## config.mk

```make
export PLATFORM = ihp-sg13g2
export DESIGN_NAME = nanop_core
export DESIGN_NICKNAME = d
export VERILOG_FILES = /design/src/rtl/nanop_core.sv
export SDC_FILE = /design/constraint.sdc
export NUM_CORES = 1
export LEC_CHECK = 0
export ABC_AREA = 0
export BUFFER_PORTS_ARGS = -buffer_cell sg13g2_buf_4
export CORE_MARGIN = 18
export CORE_UTILIZATION = 50
export DETAILED_ROUTE_END_ITERATION = 8
export GPL_TIMING_DRIVEN = 0
export PLACE_DENSITY = 0.75
export SLEW_MARGIN = 25
export SYNTH_ARGS = -nofsm -noshare
export SYNTH_HDL_FRONTEND = slang
export SYNTH_SLANG_ARGS = --single-unit
```

## constraint.sdc

```tcl
create_clock -name clk -period 5.75 [get_ports clk]
set_clock_uncertainty 0.2 [all_clocks]
set_input_delay 0 -clock clk [delete_from_list [all_inputs] [get_ports clk]]
set_output_delay 0 -clock clk [all_outputs]
set_load 0.01 [all_outputs]
```

## src/rtl/nanop_core.sv

```systemverilog
// Nanoprocessor core: PC, fetch/execute sequencer, accumulator ALU and flags in one block.
// Each instruction is two words (opcode, operand address) and takes four clock cycles.
module nanop_core #(
    parameter int                DATA_W   = 8,
    parameter int                ADDR_W   = 8,
    parameter logic [ADDR_W-1:0] RESET_PC = '0
) (
    input  logic              clk,
    input  logic              reset,
    input  logic              run,
    output logic [ADDR_W-1:0] mem_addr,
    input  logic [DATA_W-1:0] mem_rdata,
    output logic [DATA_W-1:0] mem_wdata,
    output logic              mem_we,
    output logic [DATA_W-1:0] out_data,
    output logic              out_valid,
    output logic              instr_done,
    output logic [ADDR_W-1:0] pc,
    output logic [DATA_W-1:0] acc,
    output logic              flag_c,
    output logic              flag_z
);

    typedef enum logic [1:0] {FETCH_I, FETCH_A, FETCH_D, EXEC} state_t;

    typedef enum logic [3:0] {
        OP_NOP, OP_XOR, OP_AND, OP_OR,  OP_ADD, OP_ADC, OP_SUB, OP_SBC,
        OP_ROL, OP_ROR, OP_LDA, OP_STA, OP_OUT, OP_JMP, OP_JNC, OP_JNZ
    } opcode_t;

    state_t            state;
    opcode_t           ir;
    logic [ADDR_W-1:0] ad;
    logic [ADDR_W-1:0] pc_inc1;
    logic [ADDR_W-1:0] pc_inc2;
    logic [DATA_W:0]   sum;
    logic [DATA_W-1:0] alu_acc;
    logic              alu_c;
    logic              upd_acc;
    logic              take_jump;

    assign pc_inc1   = pc + ADDR_W'(1);
    assign pc_inc2   = pc + ADDR_W'(2);
    assign mem_wdata = acc;
    // Gating with reset keeps an aborted STA from reaching memory on the reset edge.
    assign mem_we    = (state == EXEC) && (ir == OP_STA) && !reset;
    assign take_jump = (ir == OP_JMP) || ((ir == OP_JNC) && !flag_c) ||
                       ((ir == OP_JNZ) && !flag_z);

    // In FETCH_D the operand address is taken straight off the bus so M arrives in EXEC.
    always_comb begin
        case (state)
            FETCH_I: mem_addr = pc;
            FETCH_A: mem_addr = pc_inc1;
            FETCH_D: mem_addr = mem_rdata[ADDR_W-1:0];
            default: mem_addr = ad;
        endcase
    end

    always_comb begin
        alu_acc = acc;
        alu_c   = flag_c;
        upd_acc = 1'b0;
        sum     = '0;
        case (ir)
            OP_XOR: begin alu_acc = acc ^ mem_rdata; upd_acc = 1'b1; end
            OP_AND: begin alu_acc = acc & mem_rdata; upd_acc = 1'b1; end
            OP_OR:  begin alu_acc = acc | mem_rdata; upd_acc = 1'b1; end
            OP_ADD: begin
                sum = {1'b0, acc} + {1'b0, mem_rdata};
                {alu_c, alu_acc} = sum;
                upd_acc = 1'b1;
            end
            OP_ADC: begin
                sum = {1'b0, acc} + {1'b0, mem_rdata} + {{DATA_W{1'b0}}, flag_c};
                {alu_c, alu_acc} = sum;
                upd_acc = 1'b1;
            end
            OP_SUB: begin
                sum = {1'b0, acc} - {1'b0, mem_rdata};
                {alu_c, alu_acc} = sum;
                upd_acc = 1'b1;
            end
            OP_SBC: begin
                sum = {1'b0, acc} - {1'b0, mem_rdata} - {{DATA_W{1'b0}}, flag_c};
                {alu_c, alu_acc} = sum;
                upd_acc = 1'b1;
            end
            OP_ROL: begin {alu_c, alu_acc} = {acc, flag_c}; upd_acc = 1'b1; end
            OP_ROR: begin {alu_acc, alu_c} = {flag_c, acc}; upd_acc = 1'b1; end
            OP_LDA: begin alu_acc = mem_rdata; upd_acc = 1'b1; end
            default: ;
        endcase
    end

    always_ff @(posedge clk) begin
        if (reset) begin
            state      <= FETCH_I;
            pc         <= RESET_PC;
            acc        <= '0;
            flag_c     <= 1'b0;
            flag_z     <= 1'b0;
            out_data   <= '0;
            out_valid  <= 1'b0;
            instr_done <= 1'b0;
            ir         <= OP_NOP;
            ad         <= '0;
        end else begin
            out_valid  <= 1'b0;
            instr_done <= 1'b0;
            case (state)
                FETCH_I: if (run) state <= FETCH_A;
                FETCH_A: begin
                    ir    <= opcode_t'(mem_rdata[3:0]);
                    state <= FETCH_D;
                end
                FETCH_D: begin
                    ad    <= mem_rdata[ADDR_W-1:0];
                    state <= EXEC;
                end
                EXEC: begin
                    if (upd_acc) begin
                        acc    <= alu_acc;
                        flag_c <= alu_c;
                        flag_z <= (alu_acc == '0);
                    end
                    if (ir == OP_OUT) begin
                        out_data  <= acc;
                        out_valid <= 1'b1;
                    end
                    pc         <= take_jump ? ad : pc_inc2;
                    instr_done <= 1'b1;
                    state      <= FETCH_I;
                end
            endcase
        end
    end

endmodule

```

Yosys cells after proc, flatten, opt, wreduce, memory -nomap -nowiden
Cells that the tools add are included.

Word-level logic and storage cells: 65. Bits in registers: 42. Input port bits: 11.

Equal/unequal tests: 19. Reduce and logical (&&, ||, !) cells: 17. Multiplexer cells: 9. Add/sub/neg operators: 6. Bitwise operators: 4.

Operators by type and width (number): $pmux 8 s10 (1); $eq 4x4->1 const B (8); $pmux 8 s3 (1); $eq 4x3->1 const B (4); $reduce_or 10->1 (1); $add 8x8->9 (1); $add 9x1->9 (1); $sub 8x8->9 (1); $sub 9x1->9 (1); $add 8x1->8 const B (1); $add 8x2->8 const B (1); $and 8x8->8 (1); $eq 4x2->1 const B (2); $logic_not 8->1 (1); $mux 8 (1); $or 8x8->8 (1); $pmux 2 s4 (1); $xor 8x8->8 (1); $pmux 1 s6 (1); $reduce_bool 6->1 (1); $eq 2x2->1 const B (2); $eq 4x1->1 const B (1); $logic_and 1x1->1 (4); $reduce_and 2->1 (2); 10 further kinds (15).

Logic depth before layout (Yosys ltp)
Gate-level depths: netlist of run 1.

Word-level depth: 5. Gate-level depth with buffers: 12.

Least setup slack after synthesis of run 1
Ideal clock, no wire load.

Path kind: register to register. Start point: reg acc[3]. End point: reg flag_z. Slack: 3723 ps. Setup time: 117 ps. Stages on the path, launching flop included: 13. Required time: 5433 ps. Period minus slack after synthesis: 2027 ps. Data arrival time: 1710 ps. Path through: dfrbpq_1 buf_4 xnor2_1 buf_4 mux2_2 mux2_1 a22oi_1 o21ai_1 and4_1 or4_2 a21o_1 nor4_2 a21o_1.

Word-level cells in the longest chain between the ends: 4.

RTL lines: start: declaration (RTL line 19) `output logic [DATA_W-1:0] acc,`; start signal: assignment (RTL line 123) `acc <= alu_acc;`; $sub 8x8->9 / $add 8x8->9 (equally long branches); $sub 9x1->9 / $add 9x1->9 (equally long branches) (RTL line 85, 75); $pmux 8 s10 * (RTL line 65) `case (ir)`; $logic_not 8->1 * (RTL line 125) `flag_z <= (alu_acc == '0);`; end signal: assignment (RTL line 125); end: declaration (RTL line 21) `output logic flag_z`.

Every way passes the cells marked *; elsewhere a longest branch is shown, timed or not. A chain may end at the register's enable or synchronous reset.

Worst setup path in the final report of run 1
Start point: reg ir[1]. End point: reg flag_z.

Word-level cells in the longest chain between the ends: 4.

RTL lines: start: declaration (RTL line 32) `opcode_t ir;`; start signal: assignment (RTL line 114) `ir <= opcode_t'(mem_rdata[3:0]);`; branches (longest 4 deep; another with $pmux 8 s10).

Several ways; the timed one is not identified.

==> flow_summary.ini, run 1 <==
[status]
outcome = complete, no violations

[yosys]
syn_inst = 644
ys_warn_count = 1
syn_avg_cell_area_sq_um = 12.2
syn_area_sq_mm = 0.00784
synthFlopType = dfrbpq_1
ys_seq_area_frac = 0.263
synth_cell_types = 42
synth_seq_cells = 42

[floorplanning]
fp.dieH_um = 161
rows = 32
die_area_sq_mm = 0.0260
initial_core_util = 0.519
core_sq_mm = 0.0151
num_tap_cells = 0
io_pins = 56
die_w_um = 161

[cts]
clock_tree.root_cell = buf_4
cts_num_sinks = 42
cts_buffer_depth = 2
numCtsBuffers = 9
clock_latency_ns = 0.23
path_clk_slew_ns = 0.05
htreeDepth = 3
cts_tree = done

[place]
portBuffers = 50
dp_cells = 781
gp_congestion = 0.495
dp_hpwl_um = 17300

[drt]
dr.pass1.iters = 5
route.detailed.drc = 0
wl_metal2_um = 9380
routed_wl_um = 21300
wl_metal3_um = 9670
routedWlPerCell_um = 26.5
routed_via_density = 6.56
first_iter_violations = 500
num_vias = 5280
final_antenna_net_count = 0
wl_metal4_um = 2170

[timing]
max_freq_mhz = 383
drv_fanout = 0
fin_crit_ns = 2.61
finalSetupViolCount = 0
relSlewSlack = 0.737
drv_slew = 0
finalSetupTns_ns = 0
rsz0062_at_grt = false
worst_pin_slew_ns = 0.658
finalHoldViolations = 0
timing.final.crit_share = 0.454

[hold_path]
hold_class = input pin to flop

[setup_path]
cp-end-kind = flop
cp_num_buf_inv = 6
critPathLaunchType = flop
cp_top_family = buffers and inverters
path_cells = buf_1 > buf_1 > buf_2 > buf_1 > buf_1 > buf_1 > o21ai_1 > a21oi_1 > nor3_1 > nor4_1 > nand4_1 > nor4_2 > a21o_1
critPathMaxStageDelay_ns = 0.29
cp.required_ns = 5.66
cp_slowest_cell = nand4_1
crit_type = flop to flop
cpMostUsedCell = buf_1
critPathMaxFanout = 8
cp_data_arrival_time_ns = 2.52

[power]
power.total_mw = 0.671
p_leak_nw = 403
pwr_density_cell_mw_per_mm2 = 70.6
ir_drop_v = 0.00168

[grt]
grt_max_degree = 9
antenna_found_initial = 0
groute.usage.overall = 0.113
grt.overflow.total = 0
grt_pass1_wl_um = 33900
first_global_vias = 4993

[final_layout]
seq_area_sq_mm = 0.00206
antennaDiodeCount = 0
multi_input_area_sq_mm = 0.00487
drive_gt1_frac = 0.128
nets = 812
instances_no_fill = 805
syn2layout_area_growth_pct = 21.3
fin_util = 0.630
fillerInstances = 826

[job]
cap_violations = 0
## cells in the mapped netlist, drive strengths merged, types with 8 or more instances
library cell,n,area [sq um]
a21oi,54,490
a221oi,23,334
a22oi,24,260
and2,20,181
buf,70,767
dfrbpq,42,2060
inv,25,140
nand2,90,660
nand2b,24,229
nand3,25,227
nand4,12,131
nor2,61,454
nor2b,15,140
nor3,22,207
nor4,9,120
o21ai,71,644
or2,8,74.4
xnor2,17,247
## per-layer routing
layer | up-vias | share of wire | track usage
Metal1 | 2532 | - | -
Metal5 | - | 0.0055 | 0.00122
Metal4 | 13 | 0.10 | 0.0114
Metal2 | 2366 | 0.44 | 0.273
Metal3 | 369 | 0.45 | 0.179
## repair_timing
item / CTS / global route
resized for setup: 0 / 0
endpoints found under the hold margin: 19 / 0
setup buffers: 0 / 0
hold buffers: 9 / 0
## path summary, 6_finish.rpt
check	from	end	slack, ns	depth (start not counted)
setup / recovery	ir[1]	flag_z	3.14	13
hold / removal	mem_rdata[5]	ad[5]	0.07	5
hold reg to reg	out_data[1]	out_data[1]	0.11	2
setup reg to reg	ir[1]	flag_z	3.14	13
## cell type report
class                      count  share of cell area
sequential                    42               0.216
tie                           42              0.0321
multi-input combinational    506               0.512
inverter                      25              0.0147
timing repair buffer         105               0.127
clock inverter                 6             0.00344
clock buffer                   9              0.0137
buffer                        70              0.0807
## layout by cell type (no fill, tap or decap), types with 9 or more instances in the layout
cell type      netlist  layout
a21oi_1             54      54
a221oi_1            23      23
a22oi_1             24      24
and2_1              20      20
buf_1               42      88
buf_2               11      11
buf_4                9      68
dfrbpq_1            42      42
dlygate4sd3_1        0       9
inv_1               23      29
nand2_1             88      88
nand2b_1            22      22
nand3_1             25      25
nand4_1             12      12
nor2_1              58      58
nor2b_1             14      14
nor3_1              21      21
o21ai_1             71      71
tiehi                1      42
xnor2_1             17      17
## cells by family after synthesis
group	synth area share
simple gates	0.328
compound gates	0.232
buf+inv	0.116
flops	0.263
xor+xnor	0.0444
mux	0.0167
other cells	0.000926
## tightest hold or removal path, stage by stage
cell and delay [ns]:
buf_4 0.06, buf_1 0.14, buf_1 0.15, nand2_1 0.06
a21oi_1 0.05
## registers in the layout (all words and copies together) (netlist names)
name / cells
acc: 8
ad: 8
flag_c: 1
flag_z: 1
instr_done: 1
ir: 4
out_data: 8
out_valid: 1
pc: 8
state: 2
## power breakdown
group          switching (mW)  total (mW)  internal, mW
Sequential            0.00234       0.404         0.402
Clock                  0.0769       0.138        0.0608
Combinational          0.0782       0.129        0.0511
Total                   0.157       0.671         0.513
## per-stage QoR
stage | hold WS, ns | setup slack [ns] | instance area (sq um)
after floorplan | -0.0892 | 3.72 | 8140
after global placement | -0.0138 | 3.55 | 8860
after detailed placement | -0.0174 | 3.26 | 9200
after CTS | 0.0414 | 3.23 | 9510
after global routing | 0.0762 | 3.03 | 9510
final | 0.0679 | 3.14 | 9510
No activity file was read; power rests on OpenSTA's default activity.
==> inputs of run 2 (changes only) <==
==> constraint.sdc (replaced) <==
create_clock -name clk -period 2.4 [get_ports clk]
set_clock_uncertainty 0.2 [all_clocks]
set_input_delay 0 -clock clk [delete_from_list [all_inputs] [get_ports clk]]
set_output_delay 0 -clock clk [all_outputs]
set_load 0.01 [all_outputs]
==> flow_summary.ini, run 2 (synthesis gave the netlist of run 1 again) <==
[hold_path]
hold_start = mem_rdata[5]
min_to = ad[5]
hold_class = input pin to flop
hold_depth = 5

[grt]
antenna_found_initial = 0
groute.usage.overall = 0.113
grt_pass1_wl_um = 33900
first_global_vias = 4982
grt_max_degree = 9
grt.overflow.total = 0

[floorplanning]
initial_core_util = 0.519
die_w_um = 161
num_tap_cells = 0
io_pins = 56
fp.dieH_um = 161
die_area_sq_mm = 0.0260
rows = 32
core_sq_mm = 0.0151

[setup_path]
cp_top_family = buffers and inverters
critPathMaxFanout = 8
r2r-end = flag_z
path_cells = dlygate4sd3_1 > buf_8 > buf_1 > buf_4 > buf_2 > nor2b_1 > nor4_1 > o21ai_1 > nand2_2 > a221oi_1 > or4_1 > nand4_1 > nor4_2 > a21o_1
rr_startpoint = ir[1]
cp_data_arrival_time_ns = 2.28
crit_type = input pin to flop
cp_num_buf_inv = 5
cp.required_ns = 2.31
cp-end-kind = flop
critPathMaxStageDelay_ns = 0.37
critPathLaunchType = input pin
reg2reg_depth = 13
cp_slowest_cell = dlygate4sd3_1
rrSetupSlack_ns = 0.06

[final_layout]
drive_gt1_frac = 0.155
nets = 816
fillerInstances = 828
final_cell_mix = nand2_1 (87), buf_1 (76), o21ai_1 (71)
fin_util = 0.636
syn2layout_area_growth_pct = 22.5
antennaDiodeCount = 0
final_common_cell = nand2_1

[timing]
max_freq_mhz = 423
setup_slack_ns = 0.0377
fin_crit_ns = 2.36
drv_fanout = 0
timing.final.crit_share = 0.984
finalSetupViolCount = 0
drv_slew = 0
worst_pin_slew_ns = 0.666
finalHoldViolations = 0
relSlewSlack = 0.734
finalSetupTns_ns = 0
rsz0062_at_grt = true

[cts]
cts_num_sinks = 42
cts_buffer_depth = 2
cts_tree = done
clock_latency_ns = 0.24
path_clk_slew_ns = 0.05
clock_tree.root_cell = buf_4
htreeDepth = 3
numCtsBuffers = 9

[power]
switching_share = 0.235
pwr_density_cell_mw_per_mm2 = 168
power.total_mw = 1.61
clock_power_share = 0.204
p_leak_nw = 398
pwr-share-seq = 0.600
ir_drop_v = 0.00403
intPower_mw = 1.23
power.switching_mw = 0.379
combPwrFrac = 0.196

[place]
post-place-ws_ns = -0.0870
portBuffers = 50
dp_hpwl_um = 17300
gp_congestion = 0.495

[drt]
routed_wl_um = 21600
wl_metal3_um = 9690
first_iter_violations = 530
maxUsedRoutingLayer = Metal5
final_antenna_net_count = 0
routedWlPerCell_um = 26.7
dr.pass1.iters = 5
routed_via_density = 6.59
route.detailed.drc = 0
wl_metal4_um = 2240
num_vias = 5333
wl_metal2_um = 9470

[status]
outcome = complete, no violations

[job]
cap_violations = 0
-- run 2: how the worst max path moves through the flow --
stage / endpoint / from / slack (ns) / cells after the start
2_1_floorplan: flag_z / acc[3] / 0.37 / 12
3_3_place_gp: flag_z / acc[0] / 0.20 / 10
3_5_place_dp: flag_z / ir[1] / -0.09 / 13
4_1_cts: flag_z / acc[3] / 0.007 / 13
5_1_grt: flag_z / mem_rdata[2] / -0.05 / 15
6_report: flag_z / mem_rdata[2] / 0.04 / 14
-- run 2: routing by layer --
metal / vias to the layer above / GRT usage
Metal3: 384 / 0.178
Metal4: 10 / 0.0105
Metal5: - / 0.00122
Metal2: 2396 / 0.274
Metal1: 2543 / -
-- run 2: final cells by class --
class	instances	area, sq um	share of cell area
repair buffers	109	1270	0.132
multi-input cells	506	4900	0.510
flip-flops and latches	42	2060	0.214
tie cells	42	305	0.0317
clock buffers	9	131	0.0136
inverters	25	142	0.0147
plain buffers	70	769	0.0801
clock inverters	6	32.7	0.00340
-- run 2: timing repair --
action                                  4_1_cts  5_1_grt
endpoints found under the setup margin        1        9
pin swaps                                     2        6
endpoints found under the hold margin        19        0
setup buffers                                 1        3
hold buffers                                  9        0
gates resized for setup                       3       18
-- run 2: power by group through the flow --
stage | Clock (mW) | Sequential, mW | Combinational, mW
after global routing | 0.364 | 0.967 | 0.344
after floorplan | 0 | 0.980 | 0.196
after global placement | 0 | 0.981 | 0.269
final | 0.329 | 0.968 | 0.316
after CTS | 0.337 | 0.968 | 0.302
after detailed placement | 0 | 0.981 | 0.292
-- run 2: worst reg2reg max path, stage by stage, from the launching register on --
cell and delay (ns):
dfrbpq_1 0.17, buf_1 0.09, buf_2 0.13, buf_2 0.11, buf_2 0.14, buf_1 0.15, buf_2 0.16, o21ai_1 0.10
a21oi_1 0.09, nor3_1 0.06, nor4_2 0.19, nand4_1 0.28, nor4_2 0.20, a21o_1 0.14
-- run 2: stage by stage --
stage / hold WS (ns) / cell area [sq um] / instances
after global routing: 0.0759 / 9600 / 809
after CTS: 0.0414 / 9530 / 806
after global placement: -0.0138 / 8860 / 735
after floorplan: -0.0892 / 8140 / 685
final: 0.0649 / 9600 / 809
after detailed placement: -0.0174 / 9200 / 781
